--- src/rtl/mc_control.sv ---
// Multi-cycle main control FSM: sequences each instruction through fetch/decode/execute
// and drives the datapath mux and enable controls, with memory handshake and traps.
module mc_control #(
    parameter int CNT_W       = 32,
    parameter bit ENABLE_ADDI = 1'b1,
    parameter int MEM_TIMEOUT = 0
) (
    input  logic             clk_i,
    input  logic             rst_i,
    input  logic [5:0]       Op_i,
    input  logic             mem_ready_i,
    output logic             PCWrite_o,
    output logic             PCWriteCond_o,
    output logic             IorD_o,
    output logic             MemRead_o,
    output logic             MemWrite_o,
    output logic             IRWrite_o,
    output logic             MemtoReg_o,
    output logic             RegDst_o,
    output logic             RegWrite_o,
    output logic             ALUSrcA_o,
    output logic [1:0]       ALUSrcB_o,
    output logic [1:0]       ALUOp_o,
    output logic [1:0]       PCSrc_o,
    output logic [3:0]       state_o,
    output logic             retire_o,
    output logic             exc_o,
    output logic [1:0]       exc_code_o,
    output logic [CNT_W-1:0] instr_cnt_o
);

    typedef enum logic [3:0] {
        S_FETCH  = 4'd0,  S_DECODE = 4'd1,  S_MEMADR = 4'd2,  S_MEMRD  = 4'd3,
        S_MEMWB  = 4'd4,  S_MEMWR  = 4'd5,  S_EXEC   = 4'd6,  S_ALUWB  = 4'd7,
        S_BRANCH = 4'd8,  S_JUMP   = 4'd9,  S_ADDIEX = 4'd10, S_ADDIWB = 4'd11,
        S_TRAP   = 4'd12
    } state_t;

    localparam logic [5:0] OP_RTYPE = 6'b000000;
    localparam logic [5:0] OP_LW    = 6'b100011;
    localparam logic [5:0] OP_SW    = 6'b101011;
    localparam logic [5:0] OP_BEQ   = 6'b000100;
    localparam logic [5:0] OP_J     = 6'b000010;
    localparam logic [5:0] OP_ADDI  = 6'b001000;

    localparam logic [1:0] CODE_ILLEGAL = 2'd1;
    localparam logic [1:0] CODE_TIMEOUT = 2'd2;

    localparam bit TIMEOUT_EN = (MEM_TIMEOUT > 0);
    localparam int WAIT_W     = TIMEOUT_EN ? $clog2(MEM_TIMEOUT + 1) : 1;
    localparam logic [WAIT_W-1:0] WAIT_MAX = WAIT_W'(MEM_TIMEOUT);

    state_t            state, next_state;
    logic [1:0]        trap_code, next_code;
    logic [WAIT_W-1:0] wait_cnt;
    logic              mem_wait, timeout;

    assign mem_wait = (state == S_FETCH) || (state == S_MEMRD) || (state == S_MEMWR);
    assign timeout  = TIMEOUT_EN && mem_wait && !mem_ready_i && (wait_cnt == WAIT_MAX);

    always_ff @(posedge clk_i) begin
        if (rst_i) begin
            state     <= S_FETCH;
            trap_code <= 2'd0;
        end else begin
            state     <= next_state;
            trap_code <= next_code;
        end
    end

    // Wait counter restarts whenever the FSM changes state, so it only accumulates stall cycles.
    always_ff @(posedge clk_i) begin
        if (rst_i) begin
            wait_cnt    <= '0;
            instr_cnt_o <= '0;
        end else begin
            if (next_state != state)
                wait_cnt <= '0;
            else if (mem_wait && !mem_ready_i)
                wait_cnt <= wait_cnt + 1'b1;
            if (retire_o)
                instr_cnt_o <= instr_cnt_o + 1'b1;
        end
    end

    always_comb begin
        next_state = state;
        next_code  = trap_code;
        case (state)
            S_FETCH: begin
                if (mem_ready_i) next_state = S_DECODE;
                else if (timeout) begin
                    next_state = S_TRAP;
                    next_code  = CODE_TIMEOUT;
                end
            end
            S_DECODE: begin
                if (Op_i == OP_RTYPE)                    next_state = S_EXEC;
                else if (Op_i == OP_LW || Op_i == OP_SW) next_state = S_MEMADR;
                else if (Op_i == OP_BEQ)                 next_state = S_BRANCH;
                else if (Op_i == OP_J)                   next_state = S_JUMP;
                else if (ENABLE_ADDI && Op_i == OP_ADDI) next_state = S_ADDIEX;
                else begin
                    next_state = S_TRAP;
                    next_code  = CODE_ILLEGAL;
                end
            end
            S_MEMADR: next_state = (Op_i == OP_LW) ? S_MEMRD : S_MEMWR;
            S_MEMRD: begin
                if (mem_ready_i) next_state = S_MEMWB;
                else if (timeout) begin
                    next_state = S_TRAP;
                    next_code  = CODE_TIMEOUT;
                end
            end
            S_MEMWR: begin
                if (mem_ready_i) next_state = S_FETCH;
                else if (timeout) begin
                    next_state = S_TRAP;
                    next_code  = CODE_TIMEOUT;
                end
            end
            S_EXEC:   next_state = S_ALUWB;
            S_ADDIEX: next_state = S_ADDIWB;
            default:  next_state = S_FETCH;
        endcase
    end

    // Moore decode; only the fetch IR/PC writes and the store retire look at mem_ready_i.
    always_comb begin
        PCWrite_o     = 1'b0;
        PCWriteCond_o = 1'b0;
        IorD_o        = 1'b0;
        MemRead_o     = 1'b0;
        MemWrite_o    = 1'b0;
        IRWrite_o     = 1'b0;
        MemtoReg_o    = 1'b0;
        RegDst_o      = 1'b0;
        RegWrite_o    = 1'b0;
        ALUSrcA_o     = 1'b0;
        ALUSrcB_o     = 2'd0;
        ALUOp_o       = 2'd0;
        PCSrc_o       = 2'd0;
        retire_o      = 1'b0;
        exc_o         = 1'b0;
        exc_code_o    = 2'd0;
        state_o       = state;
        case (state)
            S_FETCH: begin
                MemRead_o = 1'b1;
                ALUSrcB_o = 2'd1;
                ALUOp_o   = 2'd1;
                IRWrite_o = mem_ready_i;
                PCWrite_o = mem_ready_i;
            end
            S_DECODE: begin
                ALUSrcB_o = 2'd3;
                ALUOp_o   = 2'd1;
            end
            S_MEMADR, S_ADDIEX: begin
                ALUSrcA_o = 1'b1;
                ALUSrcB_o = 2'd2;
                ALUOp_o   = 2'd1;
            end
            S_MEMRD: begin
                MemRead_o = 1'b1;
                IorD_o    = 1'b1;
            end
            S_MEMWB: begin
                RegWrite_o = 1'b1;
                MemtoReg_o = 1'b1;
                retire_o   = 1'b1;
            end
            S_MEMWR: begin
                MemWrite_o = 1'b1;
                IorD_o     = 1'b1;
                retire_o   = mem_ready_i;
            end
            S_EXEC: ALUSrcA_o = 1'b1;
            S_ALUWB: begin
                RegWrite_o = 1'b1;
                RegDst_o   = 1'b1;
                retire_o   = 1'b1;
            end
            S_BRANCH: begin
                ALUSrcA_o     = 1'b1;
                ALUOp_o       = 2'd2;
                PCWriteCond_o = 1'b1;
                PCSrc_o       = 2'd1;
                retire_o      = 1'b1;
            end
            S_JUMP: begin
                PCWrite_o = 1'b1;
                PCSrc_o   = 2'd2;
                retire_o  = 1'b1;
            end
            S_ADDIWB: begin
                RegWrite_o = 1'b1;
                retire_o   = 1'b1;
            end
            S_TRAP: begin
                exc_o      = 1'b1;
                exc_code_o = trap_code;
            end
            default: ;
        endcase
    end

endmodule
--- config.mk ---
export PLATFORM = ihp-sg13g2
export DESIGN_NAME = mc_control
export DESIGN_NICKNAME = d
export VERILOG_FILES = /design/src/rtl/mc_control.sv
export SDC_FILE = /design/constraint.sdc
export NUM_CORES = 1
export LEC_CHECK = 0
export BUFFER_PORTS_ARGS = -buffer_cell sg13g2_buf_2
export CELL_PAD_IN_SITES_DETAIL_PLACEMENT = 0
export CELL_PAD_IN_SITES_GLOBAL_PLACEMENT = 1
export CORE_ASPECT_RATIO = 0.8
export CORE_MARGIN = 20
export CORE_UTILIZATION = 40
export CTS_CLUSTER_SIZE = 4
export DETAILED_ROUTE_END_ITERATION = 6
export PLACE_DENSITY = 0.81
export SLEW_MARGIN = 20
export SYNTH_ARGS = -nofsm -noshare
export SYNTH_HDL_FRONTEND = slang
export SYNTH_SLANG_ARGS = --single-unit
export TNS_END_PERCENT = 100
--- constraint.sdc ---
create_clock -name clk_i -period 1.6 [get_ports clk_i]
set_input_delay 0.08 -clock clk_i [delete_from_list [all_inputs] [get_ports clk_i]]
set_output_delay 0.08 -clock clk_i [all_outputs]
set_load 0.05 [all_outputs]
; Word level (Yosys, flattened, before mapping)
; Index checks and enable logic that the tools add are counted.
[word_totals]
ff_bits = 37
wordCells = 67
[op_classes]
addsub = 1
eq_ne = 20
muxes = 26
bitwise_logic = 5
n_reduce_logical = 12
[ops]
columns = op, count
row1 = adder 32 x 1 -> 32 bit (second input constant), 1
row2 = case mux 4 bit (7 select lines), 1
row3 = == test 4 bit (second input constant), 5
row4 = two-way mux 4 bit, 5
row5 = == test 4 x 3 -> 1 bit (second input constant), 4
row6 = == test 6 bit (second input constant), 2
row7 = two-way mux 3 bit, 4
row8 = two-way mux 1 bit, 11
row9 = == test 4 x 2 -> 1 bit (second input constant), 2
row10 = case mux 2 bit (2 select lines), 2
row11 = OR reduction 4 bit, 2
row12 = == test 6 x 2 -> 1 bit (second input constant), 1
row13 = == test 6 x 3 -> 1 bit (second input constant), 1
row14 = == test 6 x 4 -> 1 bit (second input constant), 1
row15 = logical NOT 6 bit, 1
row16 = != test 2 bit (second input constant), 3
row17 = case mux 2 bit (3 select lines), 1
row18 = AND reduction 6 bit, 1
row19 = OR reduction 2 bit, 3
row20 = NOT 1 bit, 5
row21 = OR reduction 5 bit, 1
row22 = == test 4 x 1 -> 1 bit (second input constant), 1
row23 = logical NOT 4 bit, 1
row24 = case mux 1 bit (2 select lines), 2
row25 = 3 further kinds, 3

; Longest topological paths before layout
; Gate-level depths: netlist of the first run.
[logic_depth]
word_depth = 7
mapped_depth = 7
ltp_nobuf = 5

; Worst setup path after synthesis of the first run
; No wires, ideal clock.
[synth_timing]
kind = register -> register
from = register instr_cnt_o[2]
to = register instr_cnt_o[19]
setup_ps = 126
arrival_time_ps = 1318
required_time_ps = 1474
slack_ps = 156
stages_incl_launch_ff = 7
n_path_buf = 1
synth_period_minus_slack_ps = 1444
cell_sequence = dfrbpq_1 nand4_1 nor4_2 nand4_1 buf_4 or3_1 a21oi_1
[synth_between]
elab_chain_len = 1
[synth_rtl]
columns = item, line_no
row1 = from (decl), 29  ; output logic [CNT_W-1:0] instr_cnt_o
row2 = from (signal assigned), 82  ; instr_cnt_o <= instr_cnt_o + 1'b1;
row3 = adder 32 x 1 -> 32 bit, 82
; Every way passes these cells.
; A chain may end at the register's enable or synchronous reset.

; Worst setup path after layout of the first run
[layout_timing]
from = register state[2] (netlist: state_o[2])
to = output RegWrite_o
[layout_between]
elab_chain_len = 3
[layout_rtl]
columns = item, line_no
row1 = from (decl), 53  ; state_t state, next_state;
row2 = from (signal assigned), 66  ; state <= next_state;
row3 = == test 4 bit / == test 4 x 3 -> 1 bit (equally long branches), 148  ; case (state)
row4 = OR reduction 3 bit (no source line) (*), n/a
row5 = two-way mux 1 bit (*), 148
row6 = to (decl), 20  ; output logic RegWrite_o,
; Every way passes the cells marked *; elsewhere a longest branch is shown, timed or not.

==> qor.yml, run 1 <==
crit_path_start_kind: "flip-flop"
max_cap_violations: 0
portBuffers: 63
worst-setup-path-type: "flip-flop to output pin"
h-tree-depth: 3
avgSynthCellArea_um2: 14.9
clk_latency_ns: 0.23
grt_first_pass_wirelength_mm: 13.6
slew_viol_final: 0
taps: 0
post-place-ws_ns: 0.198
fin_nets: 402
cp_max_fo: 7
fin_crit_ns: 1.41
layout-drive-gt1-share_pct: 19.3
r2r-start: "instr_cnt_o[2]$_SDFFE_PP0P_"
rsz0062_at_grt: "no"
arrival_ns: 1.33
hold_path_depth: 4
worstMarginPinSlew_ns: 0.204
first_pass_iters: 4
dpl-instance-area_um2: 4980
final_area_um2: 5140
reg2reg_slack_ns: 0.20
fanout_violations: 0
setup_violations: 0
cts_buffers: 9
synth_top_cell_area_share_pct: 43.5
yosysTopAreaCell: "dfrbpq_1"
ir_worst_vdd_v: 0.00914
io_pins: 65
r2r_cells: 7
end_kind: "output pin"
routabilityCongestion: 0.512
status: "finished clean"
cts_setup_buffers: 0
synth_area_um2: 4160
grt-ovfl-total: 0
relSlewSlack_pct: 91.9
ys_types: 34
area_growth_pct: 23.5
die_h_um: 131
fp.dieArea_um2: 20200
clock_skew_ns: 0.00507
vias_per_cell: 5.44
coreArea_um2: 9890
hold_violations: 0
drt_iter0_markers: 107
grtUsageTotal_pct: 5.88
yosysSeqAreaShare_pct: 43.5
tns_ns: 0
rows: 23
fmax_mhz: 712
cts.path.max_buffers: 2
cts_tree: "built"
period_share_pct: 87.8
critPathRequiredTime_ns: 1.52
yosysWarnings: 1
wl_per_cell_um: 21.7
netlist_instances: 280
hpwl_mm: 6.92
p_leak_nw: 309
cts_root_buffer: "buf_4"
power_density_nw_per_um2: 556
cts.sinks: 37
finalWirelength_mm: 8.55
drc_errors: 0
ys_ff_latch: 37
layout_setup_ws_ns: 0.195
antennaDiodeCount: 0
synth.area.top_cells: "dfrbpq_1, a21oi_1, nor2_1, o21ai_1, or3_1"
grt_max_degree: 9
die_width_um: 154
path_clk_slew_ns: 0.04
power_mw: 2.86
ant_nets: 0
num_vias: 2144
start_util_pct: 42.1
grt_antenna_before_repair: 0
timing.rr.end: "instr_cnt_o[19]$_SDFFE_PP0P_"
min_from: "mem_ready_i"
first_global_vias: 2219
hold_path_class: "input pin to flip-flop"
whs_endpoint: "state_o[1]$_SDFFE_PP0P_"
cells in the final DEF, fill, tap and decap left out, types with 3 or more instances in the layout:
| cell type | synthesis | routed |
|---|---|---|
| buf_2 | 1 | 63 |
| dfrbpq_1 | 37 | 37 |
| tiehi | 1 | 37 |
| nor2_1 | 33 | 33 |
| a21oi_1 | 27 | 27 |
| o21ai_1 | 24 | 24 |
| buf_1 | 13 | 20 |
| or3_1 | 17 | 17 |
| xor2_1 | 14 | 14 |
| nand4_1 | 14 | 14 |
| inv_1 | 10 | 13 |
| nand2_1 | 13 | 13 |
| nand3_1 | 13 | 13 |
| and2_1 | 11 | 11 |
| nor3_1 | 9 | 9 |
| buf_4 | 3 | 9 |
| or2_1 | 6 | 6 |
| and3_1 | 6 | 6 |
| nor2b_1 | 5 | 5 |
| and4_1 | 3 | 3 |
worst max path at each step:
stage / from / end / slack, ns / cells past startpoint
2_1_floorplan: instr_cnt_o[2]$_SDFFE_PP0P_ / instr_cnt_o[19]$_SDFFE_PP0P_ / 0.16 / 6
3_3_place_gp: instr_cnt_o[2]$_SDFFE_PP0P_ / instr_cnt_o[19]$_SDFFE_PP0P_ / 0.23 / 7
3_5_place_dp: instr_cnt_o[2]$_SDFFE_PP0P_ / instr_cnt_o[19]$_SDFFE_PP0P_ / 0.20 / 7
4_1_cts: instr_cnt_o[2]$_SDFFE_PP0P_ / instr_cnt_o[19]$_SDFFE_PP0P_ / 0.18 / 7
5_1_grt: instr_cnt_o[1]$_SDFFE_PP0P_ / instr_cnt_o[19]$_SDFFE_PP0P_ / 0.04 / 7
6_report: state_o[2]$_SDFFE_PP0P_ / RegWrite_o / 0.19 / 7
worst max-delay path: stages (launching register included):
cell	delay [ns]
dfrbpq_1	0.21
buf_1	0.14
buf_1	0.15
inv_1	0.12
nand2_1	0.13
nor3_1	0.11
a21o_1	0.10
buf_2	0.15
power breakdown:
group	switching, mW	internal, mW
Combinational	0.760	0.304
Sequential	0.0443	1.33
Clock	0.212	0.211
routing by layer:
metal | part of all wire [%] | wire (µm) | track usage, % | vias to the layer above
Metal1 | - | - | - | 1194
Metal4 | 0.43 | 37 | 0 | 0
Metal2 | 53 | 4560 | 14.1 | 933
Metal3 | 46 | 3950 | 9.93 | 17
Metal5 | 0 | 0 | 0 | -
metrics by stage:
step	util, %	instances	hold slack, ns
2_1_floorplan	-	316	0.229
3_3_place_gp	50.3	381	0.239
3_5_place_dp	50.3	381	0.242
4_1_cts	52.0	394	0.167
5_1_grt	52.0	394	0.170
6_report	52.0	394	0.176
flip-flops by register name, summed over array words and instances (netlist names):
| signal | flops |
|---|---|
| state_o | 4 |
| trap_code | 1 |
| instr_cnt_o | 32 |
synthesized netlist by cell type:
cell type	number
a21o_1	1
a21oi_1	27
a21oi_2	1
a221oi_1	2
a22oi_1	2
and2_1	11
and3_1	6
and4_1	3
buf_1	13
buf_2	1
buf_4	3
dfrbpq_1	37
dlygate4sd2_1	1
inv_1	10
nand2_1	13
nand2b_1	2
nand3_1	13
nand3b_1	2
nand4_1	14
nor2_1	33
nor2_2	1
nor2b_1	5
nor2b_2	1
nor3_1	9
nor4_1	2
nor4_2	1
o21ai_1	24
or2_1	6
or3_1	17
or4_1	1
tiehi	1
tielo	1
xnor2_1	2
xor2_1	14
kinds of logic (layout without fill, tap and decap cells):
family / Yosys count / in the layout / share of synthesized area (%)
AOI/OAI and AO/OA: 57 / 57 / 13.0
xor gates and xnor gates: 16 / 16 / 5.58
buffers and inverters: 28 / 106 / 5.19
DFF: 37 / 37 / 43.5
other: 2 / 38 / 0.349
and+or+nand+nor: 140 / 140 / 32.3
area by class of cell:
cell class	count	area, µm²
multi-input combinational	213	2120
clock inverter	3	16.3
clock buffer	9	131
inverter	10	54.4
sequential	37	1810
timing repair buffer	84	733
fill	626	4750
tie	38	276
timing repair:
action,in CTS,in global routing
gates resized for setup,0,0
hold endpoints to repair,1,0
hold buffers,1,0
No activity file was read; power rests on OpenSTA's default activity.
==> run 2: changes to the inputs <==
--- a/config.mk
+++ b/config.mk
@@ -13,7 +13,7 @@
 export CORE_UTILIZATION = 40
 export CTS_CLUSTER_SIZE = 4
 export DETAILED_ROUTE_END_ITERATION = 6
-export PLACE_DENSITY = 0.81
+export PLACE_DENSITY = 0.86
 export SLEW_MARGIN = 20
 export SYNTH_ARGS = -nofsm -noshare
 export SYNTH_HDL_FRONTEND = slang
==> run 2 against run 1 <==
  * Clock skew grew 0.00073 ns
  * Register-to-register slack lost 0.04 ns
  * Wire length shrank 0.48%
  * Critical endpoint is now instr_cnt_o[18]$_SDFFE_PP0P_
  * Largest cell class unchanged
==> qor.yml, run 2 (synthesis gave the netlist of run 1 again) <==
cp_max_fo: 7  # unchanged
power_mw: 2.85  # was 2.86 mW
ant_nets: 0  # unchanged
first_pass_iters: 4  # unchanged
antennaDiodeCount: 0  # unchanged
post-place-cells: 381  # unchanged
final_cell_mix: "buf_2, dfrbpq_1, tiehi"  # unchanged
reg2reg_slack_ns: 0.16  # was 0.20 ns
finalWirelength_mm: 8.51  # was 8.55 mm
grt-ovfl-total: 0  # unchanged
drc_errors: 0  # unchanged
fin_crit_ns: 1.44  # was 1.41 ns
hpwl_mm: 6.92  # about the same
rows: 23  # unchanged
fillers: 606  # was 626
portBuffers: 63  # unchanged
period_share_pct: 90.1  # was 87.8%
hold_violations: 0  # unchanged
crit_path_end: "instr_cnt_o[18]$_SDFFE_PP0P_"  # was RegWrite_o
dpl-instance-area_um2: 4990  # was 4980 µm²
start_util_pct: 42.1  # unchanged
cts.path.max_buffers: 2  # unchanged
layout_commonest_cell: "buf_2"  # unchanged
max_cap_violations: 0  # unchanged
die_width_um: 154  # unchanged
crit_start: "instr_cnt_o[0]$_SDFFE_PP0P_"  # was state_o[2]$_SDFFE_PP0P_
fanout_violations: 0  # unchanged
crit_path_start_kind: "flip-flop"  # unchanged
io_pins: 65  # unchanged
ir_worst_vdd_v: 0.00578  # was 0.00914 V
worstMarginPinSlew_ns: 0.243  # was 0.204 ns
final_area_um2: 5170  # was 5140 µm²
r2r_cells: 6  # was 7
area_growth_pct: 24.2  # was 23.5%
routabilityCongestion: 0.500  # was 0.512
vias_per_cell: 5.49  # was 5.44
setup_violations: 0  # unchanged
status: "finished clean"  # unchanged
cts.sinks: 37  # unchanged
grt_max_degree: 9  # unchanged
seq_area_um2: 1810  # unchanged
fin_nets: 404  # was 402
r2r-start: "instr_cnt_o[0]$_SDFFE_PP0P_"  # was instr_cnt_o[2]$_SDFFE_PP0P_
top_register: "instr_cnt_o"  # unchanged
multi_input_area_um2: 2120  # unchanged
critPathRequiredTime_ns: 1.70  # was 1.52 ns
taps: 0  # unchanged
slew_viol_final: 0  # unchanged
h-tree-depth: 3  # unchanged
coreArea_um2: 9890  # unchanged
worst-setup-path-type: "flip-flop to flip-flop"  # was flip-flop to output pin
tns_ns: 0  # unchanged
hold_slack_ns: 0.162  # was 0.176 ns
grtUsageTotal_pct: 5.94  # was 5.88%
first_global_vias: 2345  # was 2,219
path_clk_slew_ns: 0.04  # about the same
die_h_um: 131  # unchanged
power_density_nw_per_um2: 552  # was 556 nW/µm²
relSlewSlack_pct: 90.3  # was 91.9%
wl_per_cell_um: 21.5  # was 21.7 µm
hold_path_class: "input pin to flip-flop"  # unchanged
fp.dieArea_um2: 20200  # unchanged
clk_latency_ns: 0.23  # about the same
timing.rr.end: "instr_cnt_o[18]$_SDFFE_PP0P_"  # was instr_cnt_o[19]$_SDFFE_PP0P_
p_leak_nw: 309  # about the same
cts_buffers: 9  # unchanged
fmax_mhz: 694  # was 712 MHz
clock_skew_ns: 0.00580  # was 0.00507 ns
largest_register_ffs: 32  # unchanged
grt_first_pass_wirelength_mm: 13.9  # was 13.6 mm
end_kind: "flip-flop"  # was output pin
drt_iter0_markers: 90  # was 107
grt_antenna_before_repair: 0  # unchanged
fin_cells: 396  # was 394
rsz0062_at_grt: "no"  # unchanged
num_vias: 2174  # was 2,144
cts_tree: "built"  # unchanged
arrival_ns: 1.54  # was 1.33 ns
cts_root_buffer: "buf_4"  # unchanged
layout-drive-gt1-share_pct: 20.2  # was 19.3%
run 2: changes by cell type in the layout (fill, tap and decap cells not counted), sizes merged:
cell and change:
buf +2
run 2: metal layers:
metal   vias to the layer above  global-route usage [%]  wire [µm]
Metal5                        -                       0          0
Metal1                     1198                       -          -
Metal3                       23                    9.80       3880
Metal4                        0                       0        101
Metal2                      953                    14.5       4530
run 2: where the power goes:
part	internal [mW]	total, mW	switching [mW]
Combinational	0.310	1.07	0.760
Clock	0.212	0.425	0.213
Sequential	1.32	1.36	0.0338
Total	1.85	2.85	1.01
run 2: final cells by class:
| class | instances | share of cell area [%] |
|---|---|---|
| tie | 38 | 5.34 |
| timing repair buffer | 86 | 14.7 |
| clock buffer | 9 | 2.53 |
| clock inverter | 3 | 0.316 |
| multi-input combinational | 213 | 41.0 |
| inverter | 10 | 1.05 |
| sequential | 37 | 35.1 |
run 2: how the worst min path moves through the flow:
stage / from / endpoint / slack, ns / cells past startpoint
2_1_floorplan: rst_i / instr_cnt_o[10]$_SDFFE_PP0P_ / 0.23 / 2
3_3_place_gp: rst_i / instr_cnt_o[6]$_SDFFE_PP0P_ / 0.25 / 2
3_5_place_dp: rst_i / instr_cnt_o[6]$_SDFFE_PP0P_ / 0.24 / 2
4_1_cts: mem_ready_i / state_o[1]$_SDFFE_PP0P_ / 0.15 / 4
5_1_grt: mem_ready_i / state_o[1]$_SDFFE_PP0P_ / 0.16 / 4
6_report: mem_ready_i / state_o[1]$_SDFFE_PP0P_ / 0.16 / 4
run 2: worst max-delay path: stages, from the launching register on:
cell      delay, ns
dfrbpq_1       0.23
nand4_1        0.19
nor4_2         0.25
nand4_1        0.28
buf_4          0.16
or3_1          0.13
a21oi_1        0.07
run 2: through the flow:
stage / util [%] / setup slack [ns]
floorplan: - / 0.156
global placement: 50.4 / 0.150
detailed placement: 50.4 / 0.104
CTS: 52.1 / 0.0872
global route: 52.3 / 0.0321
finish: 52.3 / 0.159
run 2: timing repair:
item,4_1_cts,5_1_grt
endpoints found under the setup margin,0,11
resized for setup,0,2
hold buffers,1,0
setup buffers,0,2
hold endpoints to repair,2,0
